--- src/rtl/bp_pht_scheduler.sv ---
// bp_pht_scheduler: shares a 2-bit-counter PHT between a priority lookup port and a FIFO-buffered update port, with init sequencing.
// Ports: clk, rst (async, active-high); flush; lookup_valid/lookup_idx/lookup_ready -> pred_valid/pred_taken (registered);
//        upd_valid/upd_idx/upd_taken/upd_ready; queue_count (queued updates); busy (table initialising).
module bp_pht_scheduler #(
  parameter int IDX_W  = 4,
  parameter int QDEPTH = 4,
  parameter int QPTR_W = 2
) (
  input  logic              clk,
  input  logic              rst,
  input  logic              flush,
  input  logic              lookup_valid,
  input  logic [IDX_W-1:0]  lookup_idx,
  output logic              lookup_ready,
  output logic              pred_valid,
  output logic              pred_taken,
  input  logic              upd_valid,
  input  logic [IDX_W-1:0]  upd_idx,
  input  logic              upd_taken,
  output logic              upd_ready,
  output logic [QPTR_W:0]   queue_count,
  output logic              busy
);
  typedef enum logic {INIT, RUN} state_t;
  state_t state, state_nx;
  logic [IDX_W-1:0] init_ptr;
  logic [1:0] pht [2**IDX_W];
  logic [IDX_W:0] q_mem [QDEPTH];
  logic [QPTR_W-1:0] head, tail;
  logic run, last, acc, enq, drn, d_tk;
  logic [IDX_W-1:0] d_idx;
  logic [1:0] d_old, d_new;
  assign run          = state == RUN;
  assign busy         = !run;
  assign last         = init_ptr == IDX_W'(2**IDX_W - 1);
  assign lookup_ready = run && !flush && queue_count != (QPTR_W+1)'(QDEPTH);
  assign upd_ready    = run && !flush && queue_count < (QPTR_W+1)'(QDEPTH);
  assign acc          = lookup_valid && lookup_ready;
  assign enq          = upd_valid && upd_ready;
  // lookups win the table port; a drain only uses cycles with no accepted lookup
  assign drn          = run && !flush && queue_count != '0 && !acc;
  assign {d_idx, d_tk} = q_mem[head];
  assign d_old        = pht[d_idx];
  assign d_new        = d_tk ? (d_old == 2'd3 ? d_old : d_old + 2'd1) : (d_old == 2'd0 ? d_old : d_old - 2'd1);
  always_comb begin
    state_nx = state;
    state_nx = flush ? INIT : (!run && last) ? RUN : state;
  end
  always_ff @(posedge clk or posedge rst) begin
    if (rst) begin
      state       <= INIT;
      init_ptr    <= '0;
      head        <= '0;
      tail        <= '0;
      queue_count <= '0;
      pred_valid  <= 1'b0;
      pred_taken  <= 1'b0;
    end else begin
      state       <= state_nx;
      init_ptr    <= (flush || run) ? '0 : init_ptr + 1'b1;
      head        <= flush ? '0 : head + QPTR_W'(drn);
      tail        <= flush ? '0 : tail + QPTR_W'(enq);
      queue_count <= flush ? '0 : queue_count + (QPTR_W+1)'(enq) - (QPTR_W+1)'(drn);
      pred_valid  <= acc;
      pred_taken  <= acc ? pht[lookup_idx][1] : pred_taken;
    end
  end
  // storage needs no reset: the table is rewritten by INIT and FIFO slots are only read once counted
  always_ff @(posedge clk) begin
    if (!run) pht[init_ptr] <= 2'b01;
    else if (drn) pht[d_idx] <= d_new;
    if (enq) q_mem[tail] <= {upd_idx, upd_taken};
  end
endmodule

--- config.mk ---
export PLATFORM = ihp-sg13g2
export DESIGN_NAME = bp_pht_scheduler
export DESIGN_NICKNAME = d
export VERILOG_FILES = /design/src/rtl/bp_pht_scheduler.sv
export SDC_FILE = /design/constraint.sdc
export NUM_CORES = 1
export LEC_CHECK = 0
export ABC_CLOCK_PERIOD_IN_PS = 5000
export BUFFER_PORTS_ARGS = -buffer_cell sg13g2_buf_4
export CAP_MARGIN = 20
export CORE_MARGIN = 18
export CORE_UTILIZATION = 55
export DETAILED_ROUTE_END_ITERATION = 10
export GPL_TIMING_DRIVEN = 0
export MAX_ROUTING_LAYER = Metal4
export PLACE_DENSITY = 0.8
export SETUP_SLACK_MARGIN = 0.05
export SYNTH_ARGS = -nofsm -noshare
export SYNTH_HDL_FRONTEND = slang
export SYNTH_SLANG_ARGS = --single-unit
--- constraint.sdc ---
create_clock -name clk -period 5 [get_ports clk]
set_clock_uncertainty 0.15 [all_clocks]
set_input_delay 0.25 -clock clk [delete_from_list [all_inputs] [get_ports clk]]
set_output_delay 0.25 -clock clk [all_outputs]
set_load 0.005 [all_outputs]
==> results of run 1 <==
metal layers:
| layer | GRT usage (%) | vias to the layer above | share of wire (%) |
|---|---|---|---|
| Metal3 | 12.9 | 156 | 42 |
| Metal1 | - | 1643 | - |
| Metal4 | 0.285 | 0 | 8.6 |
| Metal2 | 22.1 | 1494 | 49 |
| Metal5 | - | - | 0 |
worst max-delay path, delay by kind of cell, from the launching register on:
family / cells / cell delay [ns]
mux: 3 / 0.65
flops: 1 / 0.21
buf+inv: 7 / 0.93
compound gates: 3 / 0.47
synthesized netlist by cell type:
| cell type | number | area, sq um |
|---|---|---|
| buf_1 | 28 | 203 |
| nand4_1 | 6 | 65.3 |
| mux2_2 | 6 | 120 |
| a22oi_1 | 17 | 184 |
| nor3_1 | 5 | 45.4 |
| buf_16 | 2 | 90.7 |
| xnor2_1 | 5 | 72.6 |
| nand3_1 | 5 | 45.4 |
| nand2b_1 | 3 | 27.2 |
| mux2_1 | 45 | 816 |
| inv_1 | 25 | 136 |
| a21oi_2 | 1 | 14.5 |
| and3_1 | 1 | 12.7 |
| dfrbpq_1 | 66 | 3230 |
| nor2b_1 | 4 | 36.3 |
| and2_1 | 7 | 63.5 |
| a21oi_1 | 4 | 36.3 |
| mux4_1 | 16 | 610 |
| nor4_1 | 1 | 10.9 |
| nand3b_1 | 1 | 12.7 |
| tiehi | 1 | 7.26 |
| buf_8 | 8 | 189 |
| a21o_1 | 1 | 12.7 |
| o21ai_1 | 37 | 336 |
| inv_2 | 1 | 7.26 |
| buf_2 | 5 | 45.4 |
| nor2_1 | 30 | 218 |
| a221oi_1 | 33 | 479 |
| buf_4 | 1 | 14.5 |
| nand2_1 | 7 | 50.8 |
| xor2_1 | 5 | 72.6 |
flip-flops by register name (all words and copies together), names as in the netlist:
register     count
head             2
init_ptr         4
pht             32
pred_taken       1
pred_valid       1
q_mem           20
queue_count      3
run              1
tail             2
where the power goes:
part | internal (uW) | switching (uW)
logic | 80.1 | 78.2
clock network | 249 | 158
registers | 741 | 17.4
through the flow:
step	cells	utilization (%)	worst slack, ns
global placement	447	60.8	2.98
CTS	502	66.3	2.44
detailed placement	464	61.8	2.48
global route	502	66.3	2.28
finish	502	66.3	2.44
floorplan	428	-	3.13
final timing paths:
path,startpoint,to,cells past startpoint
worst max-delay path,head[0],pht[6][0],13
worst min-delay path,lookup_idx[1],pred_taken,3
worst max register to register,head[0],pht[6][0],13
worst min register to register,q_mem[2][0],q_mem[2][0],1
max in group asynchronous,rst,pred_valid,3
min in group asynchronous,rst,tail[0],3
area by class of cell:
cell class / count / share of cell area (%)
multi-input combinational: 240 / 38.8
sequential: 66 / 37.5
buffer: 44 / 6.29
timing repair buffer: 43 / 5.96
clock buffer: 17 / 4.55
tie: 52 / 4.38
inverter: 26 / 1.66
clock inverter: 14 / 0.884
cell families after synthesis:
kind of cell           Yosys count
AO/OA/AOI/OAI                   93
AND/OR/NAND/NOR                 70
buffers and inverters           70
multiplexers                    67
flip-flops                      66
XOR/XNOR                        10
other                            1
==> flow_metrics.env, run 1 <==
export IMPL_status="finished, violations left"
export IMPL_violations="fanout limit"
export IMPL_drt_iter0_drc=459
export IMPL_yosys_area_share_xor_xnor_pct=2.00
export IMPL_rsz0062_at_grt="false"
export IMPL_first_pass_iters=4
export IMPL_critPathSlowestCell="mux2_1"
export IMPL_port_buffers=19
export IMPL_maxSlewViolCount=0
export IMPL_hp_class="in2reg"
export IMPL_cts_htree_levels=4
export IMPL_synth_compound_area_share_pct=14.6
export IMPL_final_cell_area_sq_mm=0.00862
export IMPL_overflow=0
export IMPL_ys_warn_count=1
export IMPL_cts_max_path_buffers=2
export IMPL_wire_per_inst_um=26.5
export IMPL_mostFrequentLayoutCells="dfrbpq_1, tiehi, buf_1, mux2_1, inv_1"
export IMPL_syn_to_final_growth_pct=18.6
export IMPL_finalSetupTns_ns=0
export IMPL_path_cells="buf_16 > mux4_1 > buf_8 > buf_16 > buf_1 > mux2_1 > mux4_1 > a221oi_1 > buf_4 > a21oi_2 > buf_8 > buf_1 > o21ai_1"
export IMPL_num_io_pins=22
export IMPL_drive_gt1_share_pct=12.0
export IMPL_drv_fanout=1
export IMPL_cts_resized_gates=0
export IMPL_grt_pass1_vias=3368
export IMPL_dr_total_vias=3293
export IMPL_root_buffer="buf_4"
export IMPL_wl_um=13300
export IMPL_drc_errors=0
export IMPL_antenna_left=0
export IMPL_synth_comb_area_leader="multiplexers"
export IMPL_critPathMaxFanout=8
export IMPL_grt_first_pass_wirelength_um=21800
export IMPL_tap_cells=0
export IMPL_start_kind="flip-flop"
export IMPL_wl_metal3_um=5610
export IMPL_fmax_mhz=391
export IMPL_place_gp_congestion=0.642
export IMPL_hold_viol=0
export IMPL_synth_cell_types=31
export IMPL_nets=504
export IMPL_multi_input_area_sq_mm=0.00334
export IMPL_worst_slew_margin_rel_pct=80.0
export IMPL_timing_final_crit_share_pct=51.1
export IMPL_synth_mux_area_share_pct=21.3
export IMPL_metal2Wirelength_um=6570
export IMPL_cellPowerDensity_mw_per_mm2=154
export IMPL_yosys_area_share_simple_pct=8.09
export IMPL_fp_dieW_um=151
export IMPL_worst_slew_pin_slew_ns=0.502
export IMPL_tritoncts="built"
export IMPL_fin_crit_ns=2.56
export IMPL_die_h_um=151
export IMPL_grt_max_degree=17
export IMPL_synth_seq_cells=66
export IMPL_ir_drop_uv=2500
export IMPL_grt_total_usage_pct=11.8
export IMPL_cts_sinks=66
export IMPL_viasPerCell=6.56
export IMPL_antenna_found_initial=0
export IMPL_nFillCells=618
export IMPL_post_cts_setup_buffers=0
export IMPL_core_sq_mm=0.0130
export IMPL_crit_required_ns=5.05
export IMPL_fin_hold_ws_ns=0.0861
export IMPL_syn_area_sq_mm=0.00727
export IMPL_setup_viol=0
export IMPL_initial_utilization_pct=55.9
export IMPL_ff_latch_area_sq_mm=0.00323
export IMPL_avgSynthCellArea_sq_um=19.3
export IMPL_clk_latency_ns=0.34
export IMPL_num_rows=30
export IMPL_n_antenna_cell=0
export IMPL_maxCapViolCount=0
export IMPL_cts_buffers=17
export IMPL_path_clk_slew_ns=0.03
export IMPL_arrival_ns=2.61
export IMPL_layout_commonest_cell="dfrbpq_1"
export IMPL_die_area_sq_mm=0.0228
export IMPL_dpl_hpwl_um=9990
export IMPL_critPathCaptureType="flip-flop"
export IMPL_ys_seq_area_share_pct=44.5
export IMPL_cts_hold_buf=7
export IMPL_power_total_uw=1320
export IMPL_reg2reg_slack_ns=2.44
export IMPL_post_dp_cell_area_sq_mm=0.00804
export IMPL_leakage_uw=0.333
export IMPL_crit_type="reg2reg"
export IMPL_dr_wl_metal4_um=1150
export IMPL_slowest_delay_ns=0.23
export IMPL_syn_inst=377
No activity file was read; power rests on OpenSTA's default activity.
==> run 2, diff against run 1 <==
--- a/config.mk
+++ b/config.mk
@@ -5,7 +5,7 @@
 export SDC_FILE = /design/constraint.sdc
 export NUM_CORES = 1
 export LEC_CHECK = 0
-export ABC_CLOCK_PERIOD_IN_PS = 5000
+export ABC_CLOCK_PERIOD_IN_PS = 2330
 export BUFFER_PORTS_ARGS = -buffer_cell sg13g2_buf_4
 export CAP_MARGIN = 20
 export CORE_MARGIN = 18
@@ -13,7 +13,7 @@
 export DETAILED_ROUTE_END_ITERATION = 10
 export GPL_TIMING_DRIVEN = 0
 export MAX_ROUTING_LAYER = Metal4
-export PLACE_DENSITY = 0.8
+export PLACE_DENSITY = 0.83
 export SETUP_SLACK_MARGIN = 0.05
 export SYNTH_ARGS = -nofsm -noshare
 export SYNTH_HDL_FRONTEND = slang
==> constraint.sdc (replaced) <==
create_clock -name clk -period 2.33 [get_ports clk]
set_clock_uncertainty 0.15 [all_clocks]
set_input_delay 0.1165 -clock clk [delete_from_list [all_inputs] [get_ports clk]]
set_output_delay 0.1165 -clock clk [all_outputs]
set_load 0.005 [all_outputs]
==> run 2 against run 1 <==
Effect of this change:
- the flow still finishes with violations (fanout limit)
- flip-flop and latch count unchanged
- core utilization up 0.33 points
- global-route usage down 0.30 points
- final area up 0.51%
- worst hold slack worse by 0.076 ns
- via count down 0.52%
- wire length down 1.7%
- count of clock-buffer cells in the layout unchanged
- register-to-register slack worse by 2.3 ns
- setup slack worse by 2.3 ns
==> flow_metrics.env, run 2 (synthesis results as in run 1) <==
export IMPL_crit_start="head[0]"
export IMPL_syn_to_final_growth_pct=19.2
export IMPL_core_sq_mm=0.0130
export IMPL_mostFrequentLayoutCells="dfrbpq_1, tiehi, mux2_1"
export IMPL_grt_total_usage_pct=11.5
export IMPL_cts_htree_levels=4
export IMPL_comb_power_share_pct=12.2
export IMPL_hp_class="in2reg"
export IMPL_final_cell_area_sq_mm=0.00866
export IMPL_top_regs="pht x32, q_mem x20, init_ptr x4"
export IMPL_worst_slew_pin_slew_ns=0.475
export IMPL_viasPerCell=6.49
export IMPL_maxCapViolCount=0
export IMPL_rsz0062_at_grt="false"
export IMPL_violations="fanout limit"
export IMPL_wl_um=13100
export IMPL_grt_pass1_vias=3290
export IMPL_port_buffers=19
export IMPL_place_gp_congestion=0.629
export IMPL_metal2_usage_pct=21.7
export IMPL_swShare_pct=19.2
export IMPL_critPathSlowestCell="mux4_1"
export IMPL_min_path_cells=3
export IMPL_critPathCaptureType="flip-flop"
export IMPL_grt_first_pass_wirelength_um=21100
export IMPL_leakage_uw=0.334
export IMPL_wire_per_inst_um=26.0
export IMPL_fmax_mhz=453
export IMPL_r2r_end="pht[6][1]"
export IMPL_layout_commonest_cell="dfrbpq_1"
export IMPL_antenna_found_initial=0
export IMPL_n_antenna_cell=0
export IMPL_post_dp_cell_area_sq_mm=0.00804
export IMPL_hold_start="lookup_idx[3]"
export IMPL_status="finished, violations left"
export IMPL_grt_use_metal4_pct=0.224
export IMPL_fin_hold_ws_ns=0.0106
export IMPL_overflow=0
export IMPL_crit_required_ns=2.37
export IMPL_cellPowerDensity_mw_per_mm2=329
export IMPL_hold_viol=0
export IMPL_drive_gt1_share_pct=12.7
export IMPL_nets=507
export IMPL_maxSlewViolCount=0
export IMPL_num_rows=30
export IMPL_path_cells="buf_16 > mux4_1 > buf_8 > buf_16 > buf_4 > mux2_1 > mux4_1 > mux2_1 > buf_8 > o21ai_1 > buf_2 > buf_8 > buf_2 > a221oi_1"
export IMPL_die_area_sq_mm=0.0228
export IMPL_power_switching_uw=546
export IMPL_grt_max_degree=17
export IMPL_fp_dieW_um=151
export IMPL_fin_crit_ns=2.21
export IMPL_drv_fanout=1
export IMPL_reg2reg_slack_ns=0.12
export IMPL_pwr_share_clk_pct=30.8
export IMPL_arrival_ns=2.25
export IMPL_cts_max_path_buffers=2
export IMPL_die_h_um=151
export IMPL_internal_power_uw=2300
export IMPL_worstHoldEndpoint="pred_taken"
export IMPL_critical_path_most_common_cell="buf_8"
export IMPL_first_pass_iters=5
export IMPL_seq_power_share_pct=57.1
export IMPL_root_buffer="buf_4"
export IMPL_largest_reg_flops=32
export IMPL_initial_utilization_pct=55.9
export IMPL_dpl_hpwl_um=9880
export IMPL_critical_path_top_delay_family="buffers and inverters"
export IMPL_power_total_uw=2850
export IMPL_timing_final_crit_share_pct=94.8
export IMPL_tritoncts="built"
export IMPL_ir_drop_uv=3570
export IMPL_largest_register="pht"
export IMPL_slowest_delay_ns=0.21
export IMPL_clk_latency_ns=0.34
export IMPL_cp_num_buf_inv=8
export IMPL_num_io_pins=22
export IMPL_worst_slew_margin_rel_pct=81.1
export IMPL_busiest_layer="Metal2"
export IMPL_cts_buffers=17
export IMPL_worst_r2r_path_depth=14
export IMPL_cts_sinks=66
export IMPL_antenna_left=0
export IMPL_dr_total_vias=3276
export IMPL_critPathMaxFanout=8
export IMPL_setup_viol=0
export IMPL_rr_startpoint="head[0]"
export IMPL_start_kind="flip-flop"
export IMPL_tap_cells=0
export IMPL_drt_iter0_drc=406
export IMPL_drc_errors=0
export IMPL_path_clk_slew_ns=0.03
export IMPL_use_metal3_pct=12.4
export IMPL_crit_type="reg2reg"
## run 2: cell types whose count changed in the layout (fill, tap and decap cells not counted), sizes merged
cell	previous run	this run
buf	97	99
dlygate4sd3	7	8
## run 2: power by group through the flow
stage	Combinational [uW]	Clock, uW	Sequential (uW)
floorplan	248	0	1630
global placement	307	0	1640
detailed placement	325	0	1640
CTS	339	890	1630
global route	372	948	1630
finish	347	876	1630
## run 2: final cells by class
cell class / count / area, sq um
fillers: 604 / 4350
multi-input cells: 240 / 3340
repair buffers: 46 / 557
clock inverters: 14 / 76.2
flip-flops and latches: 66 / 3230
plain buffers: 44 / 543
tie cells: 52 / 377
inverters: 26 / 143
clock buffers: 17 / 392
## run 2: worst min-delay path: cells and delay by family
family	cells	cell delay [ns]
buf+inv	1	0.06
mux	2	0.25
## run 2: metrics by stage
stage | worst slack, ns | TNS, ns | util, % | std cells
after floorplan | 0.456 | 0 | - | 428
after global routing | 0.0559 | 0 | 66.6 | 505
after detailed placement | -0.0949 | -0.871 | 61.8 | 464
after CTS | 0.0585 | 0 | 66.5 | 505
after global placement | 0.307 | 0 | 60.8 | 447
final | 0.121 | 0 | 66.6 | 505
## run 2: worst max-delay path by stage
stage | end | slack, ns | cells after the start
final | pht[6][1] | 0.12 | 14
after floorplan | pht[12][1] | 0.46 | 11
after global placement | pht[6][1] | 0.31 | 12
after CTS | pht[13][1] | 0.06 | 13
after global routing | pht[6][1] | 0.06 | 13
after detailed placement | pht[6][1] | -0.09 | 14
## run 2: metal layers
layer / wire, um / up-vias
Metal1: - / 1643
Metal2: 6790 / 1487
Metal3: 5530 / 146
Metal4: 789 / 0
Metal5: 0 / -
## run 2: what timing repair did
action                                 4_1_cts  5_1_grt
resized for setup                            2        3
setup endpoints to repair                   22       22
setup buffers                                2        0
hold buffers                                 8        0
pin swaps                                    1        1
endpoints found under the hold margin       26        0
cloned                                       0        0
==> run 3, diff against run 2 <==
--- a/config.mk
+++ b/config.mk
@@ -13,7 +13,7 @@
 export DETAILED_ROUTE_END_ITERATION = 10
 export GPL_TIMING_DRIVEN = 0
 export MAX_ROUTING_LAYER = Metal4
-export PLACE_DENSITY = 0.83
+export PLACE_DENSITY = 0.78
 export SETUP_SLACK_MARGIN = 0.05
 export SYNTH_ARGS = -nofsm -noshare
 export SYNTH_HDL_FRONTEND = slang
==> run 3 against run 2 <==
Effect of this change:
- the run still ends with fanout limit unresolved
- power is 0.79% higher
- first-iteration DRC count decreased by 12%
- count of clock-buffer cells in the layout did not move
==> flow_metrics.env, run 3 (synthesis results as in run 1) <==
export IMPL_status="finished, violations left"
export IMPL_violations="fanout limit"
export IMPL_cts_sinks=66
export IMPL_cts_buffers=17
export IMPL_grt_use_metal4_pct=0.489
export IMPL_path_cells="buf_16 > mux4_1 > buf_8 > buf_16 > buf_8 > mux2_1 > mux4_1 > mux2_1 > buf_8 > o21ai_1 > buf_4 > buf_1 > a221oi_1"
export IMPL_drv_fanout=1
export IMPL_cts_htree_levels=4
export IMPL_port_buffers=19
export IMPL_core_sq_mm=0.0130
export IMPL_rr_startpoint="head[0]"
export IMPL_crit_type="reg2reg"
export IMPL_syn_to_final_growth_pct=20.1
export IMPL_hp_class="in2reg"
export IMPL_largest_register="pht"
export IMPL_cts_max_path_buffers=2
export IMPL_use_metal3_pct=12.5
export IMPL_fin_crit_ns=2.19
export IMPL_fin_cells=508
export IMPL_layout_commonest_cell="dfrbpq_1"
export IMPL_start_kind="flip-flop"
export IMPL_clk_latency_ns=0.34
export IMPL_die_h_um=151
export IMPL_num_io_pins=22
export IMPL_comb_power_share_pct=12.5
export IMPL_mostFrequentLayoutCells="dfrbpq_1, tiehi, mux2_1"
export IMPL_fmax_mhz=457
export IMPL_grt_total_usage_pct=11.8
export IMPL_internal_power_uw=2310
export IMPL_swShare_pct=19.5
export IMPL_maxSlewViolCount=0
export IMPL_placed_cells=464
export IMPL_metal2_usage_pct=22.3
export IMPL_top_regs="pht x32, q_mem x20, init_ptr x4"
export IMPL_critPathCaptureType="flip-flop"
export IMPL_nFillCells=607
export IMPL_slowest_delay_ns=0.23
export IMPL_antenna_left=0
export IMPL_leakage_uw=0.330
export IMPL_path_clk_slew_ns=0.03
export IMPL_seq_power_share_pct=56.7
export IMPL_overflow=0
export IMPL_ff_latch_area_sq_mm=0.00323
export IMPL_root_buffer="buf_4"
export IMPL_grt_max_degree=17
export IMPL_tap_cells=0
export IMPL_crit_required_ns=2.37
export IMPL_drive_gt1_share_pct=13.0
export IMPL_final_cell_area_sq_mm=0.00873
export IMPL_ir_drop_uv=4340
export IMPL_maxCapViolCount=0
export IMPL_viasPerCell=6.54
export IMPL_reg2reg_slack_ns=0.14
export IMPL_rsz0062_at_grt="false"
export IMPL_power_switching_uw=559
export IMPL_place_gp_congestion=0.626
export IMPL_n_antenna_cell=0
export IMPL_finalSetupTns_ns=0
export IMPL_arrival_ns=2.23
export IMPL_num_rows=30
export IMPL_grt_first_pass_wirelength_um=21500
export IMPL_worstHoldEndpoint="pred_taken"
export IMPL_fp_dieW_um=151
export IMPL_drt_iter0_drc=358
export IMPL_wl_um=13400
export IMPL_pwr_share_clk_pct=30.8
export IMPL_drc_errors=0
export IMPL_dr_total_vias=3320
export IMPL_post_dp_cell_area_sq_mm=0.00804
export IMPL_busiest_layer="Metal2"
export IMPL_timing_final_crit_share_pct=94.0
export IMPL_nets=510
export IMPL_wire_per_inst_um=26.5
export IMPL_multi_input_area_sq_mm=0.00334
export IMPL_hold_start="lookup_idx[3]"
export IMPL_initial_utilization_pct=55.9
export IMPL_r2r_end="pht[5][1]"
export IMPL_critPathMaxFanout=8
export IMPL_cp_num_buf_inv=7
export IMPL_worst_r2r_path_depth=13
export IMPL_largest_reg_flops=32
export IMPL_die_area_sq_mm=0.0228
export IMPL_setup_viol=0
export IMPL_hold_viol=0
export IMPL_worst_slew_pin_slew_ns=0.505
export IMPL_critPathSlowestCell="mux4_1"
export IMPL_tritoncts="built"
export IMPL_critical_path_most_common_cell="buf_8"
export IMPL_grt_pass1_vias=3363
export IMPL_antenna_found_initial=0
export IMPL_critical_path_top_delay_family="buffers and inverters"
export IMPL_min_path_cells=3
export IMPL_dpl_hpwl_um=9940
export IMPL_cellPowerDensity_mw_per_mm2=329
export IMPL_worst_slew_margin_rel_pct=79.9
export IMPL_first_pass_iters=5
==> run 3: changes by cell type in the layout (fill, tap and decap cells not counted) <==
cell / before / now
buf_1: 43 / 44
buf_2: 8 / 4
buf_4: 22 / 27
buf_8: 24 / 25
==> run 3: timing repair <==
| action | 4_1_cts | 5_1_grt |
|---|---|---|
| endpoints found under the setup margin | 24 | 24 |
| pin swaps | 2 | 6 |
| gates resized for setup | 5 | 10 |
| hold buffers | 8 | 0 |
| setup buffers | 2 | 4 |
| hold endpoints to repair | 26 | 0 |
==> run 3: power by group through the flow <==
| stage | clock network (uW) | registers (uW) | logic [uW] |
|---|---|---|---|
| after floorplan | 0 | 1630 | 248 |
| after global placement | 0 | 1640 | 307 |
| after detailed placement | 0 | 1640 | 324 |
| after CTS | 894 | 1630 | 338 |
| after global routing | 950 | 1630 | 382 |
| final | 884 | 1630 | 359 |
==> run 3: layout make-up <==
class | instances | share of cell area [%]
Multi-Input combinational cell | 240 | 38.3
Buffer | 43 | 6.17
Clock inverter | 14 | 0.873
Clock buffer | 17 | 4.49
Inverter | 26 | 1.64
Sequential cell | 66 | 37.0
Tie cell | 52 | 4.32
Timing Repair Buffer | 50 | 7.19
==> run 3: worst max-delay path by stage <==
stage / slack (ns) / to / start / cells past startpoint
floorplan: 0.46 / pht[12][1] / head[0] / 11
global placement: 0.30 / pht[6][1] / head[0] / 12
detailed placement: -0.18 / pht[7][1] / head[0] / 14
CTS: 0.05 / pht[7][1] / head[0] / 13
global route: 0.07 / pht[13][1] / head[0] / 13
finish: 0.14 / pht[5][1] / head[0] / 13
==> run 3: worst min-delay path, cell delays in order <==
cell and delay [ns]:
buf_4 0.06, mux4_1 0.16, mux2_1 0.10
==> run 3: layer usage <==
layer	routed length (um)	share of wire, %
Metal5	0	0
Metal4	883	6.6
Metal3	5640	42
Metal2	6920	51
==> run 3: through the flow <==
stage          utilization (%)  total power [uW]  hold slack [ns]  setup WS [ns]
2_1_floorplan                -              1880           0.0246          0.456
3_3_place_gp              60.8              1950            0.113          0.301
3_5_place_dp              61.8              1970            0.120         -0.181
4_1_cts                   66.6              2860           0.0298         0.0526
5_1_grt                   67.1              2960           0.0118         0.0713
6_report                  67.1              2870          0.00878          0.140
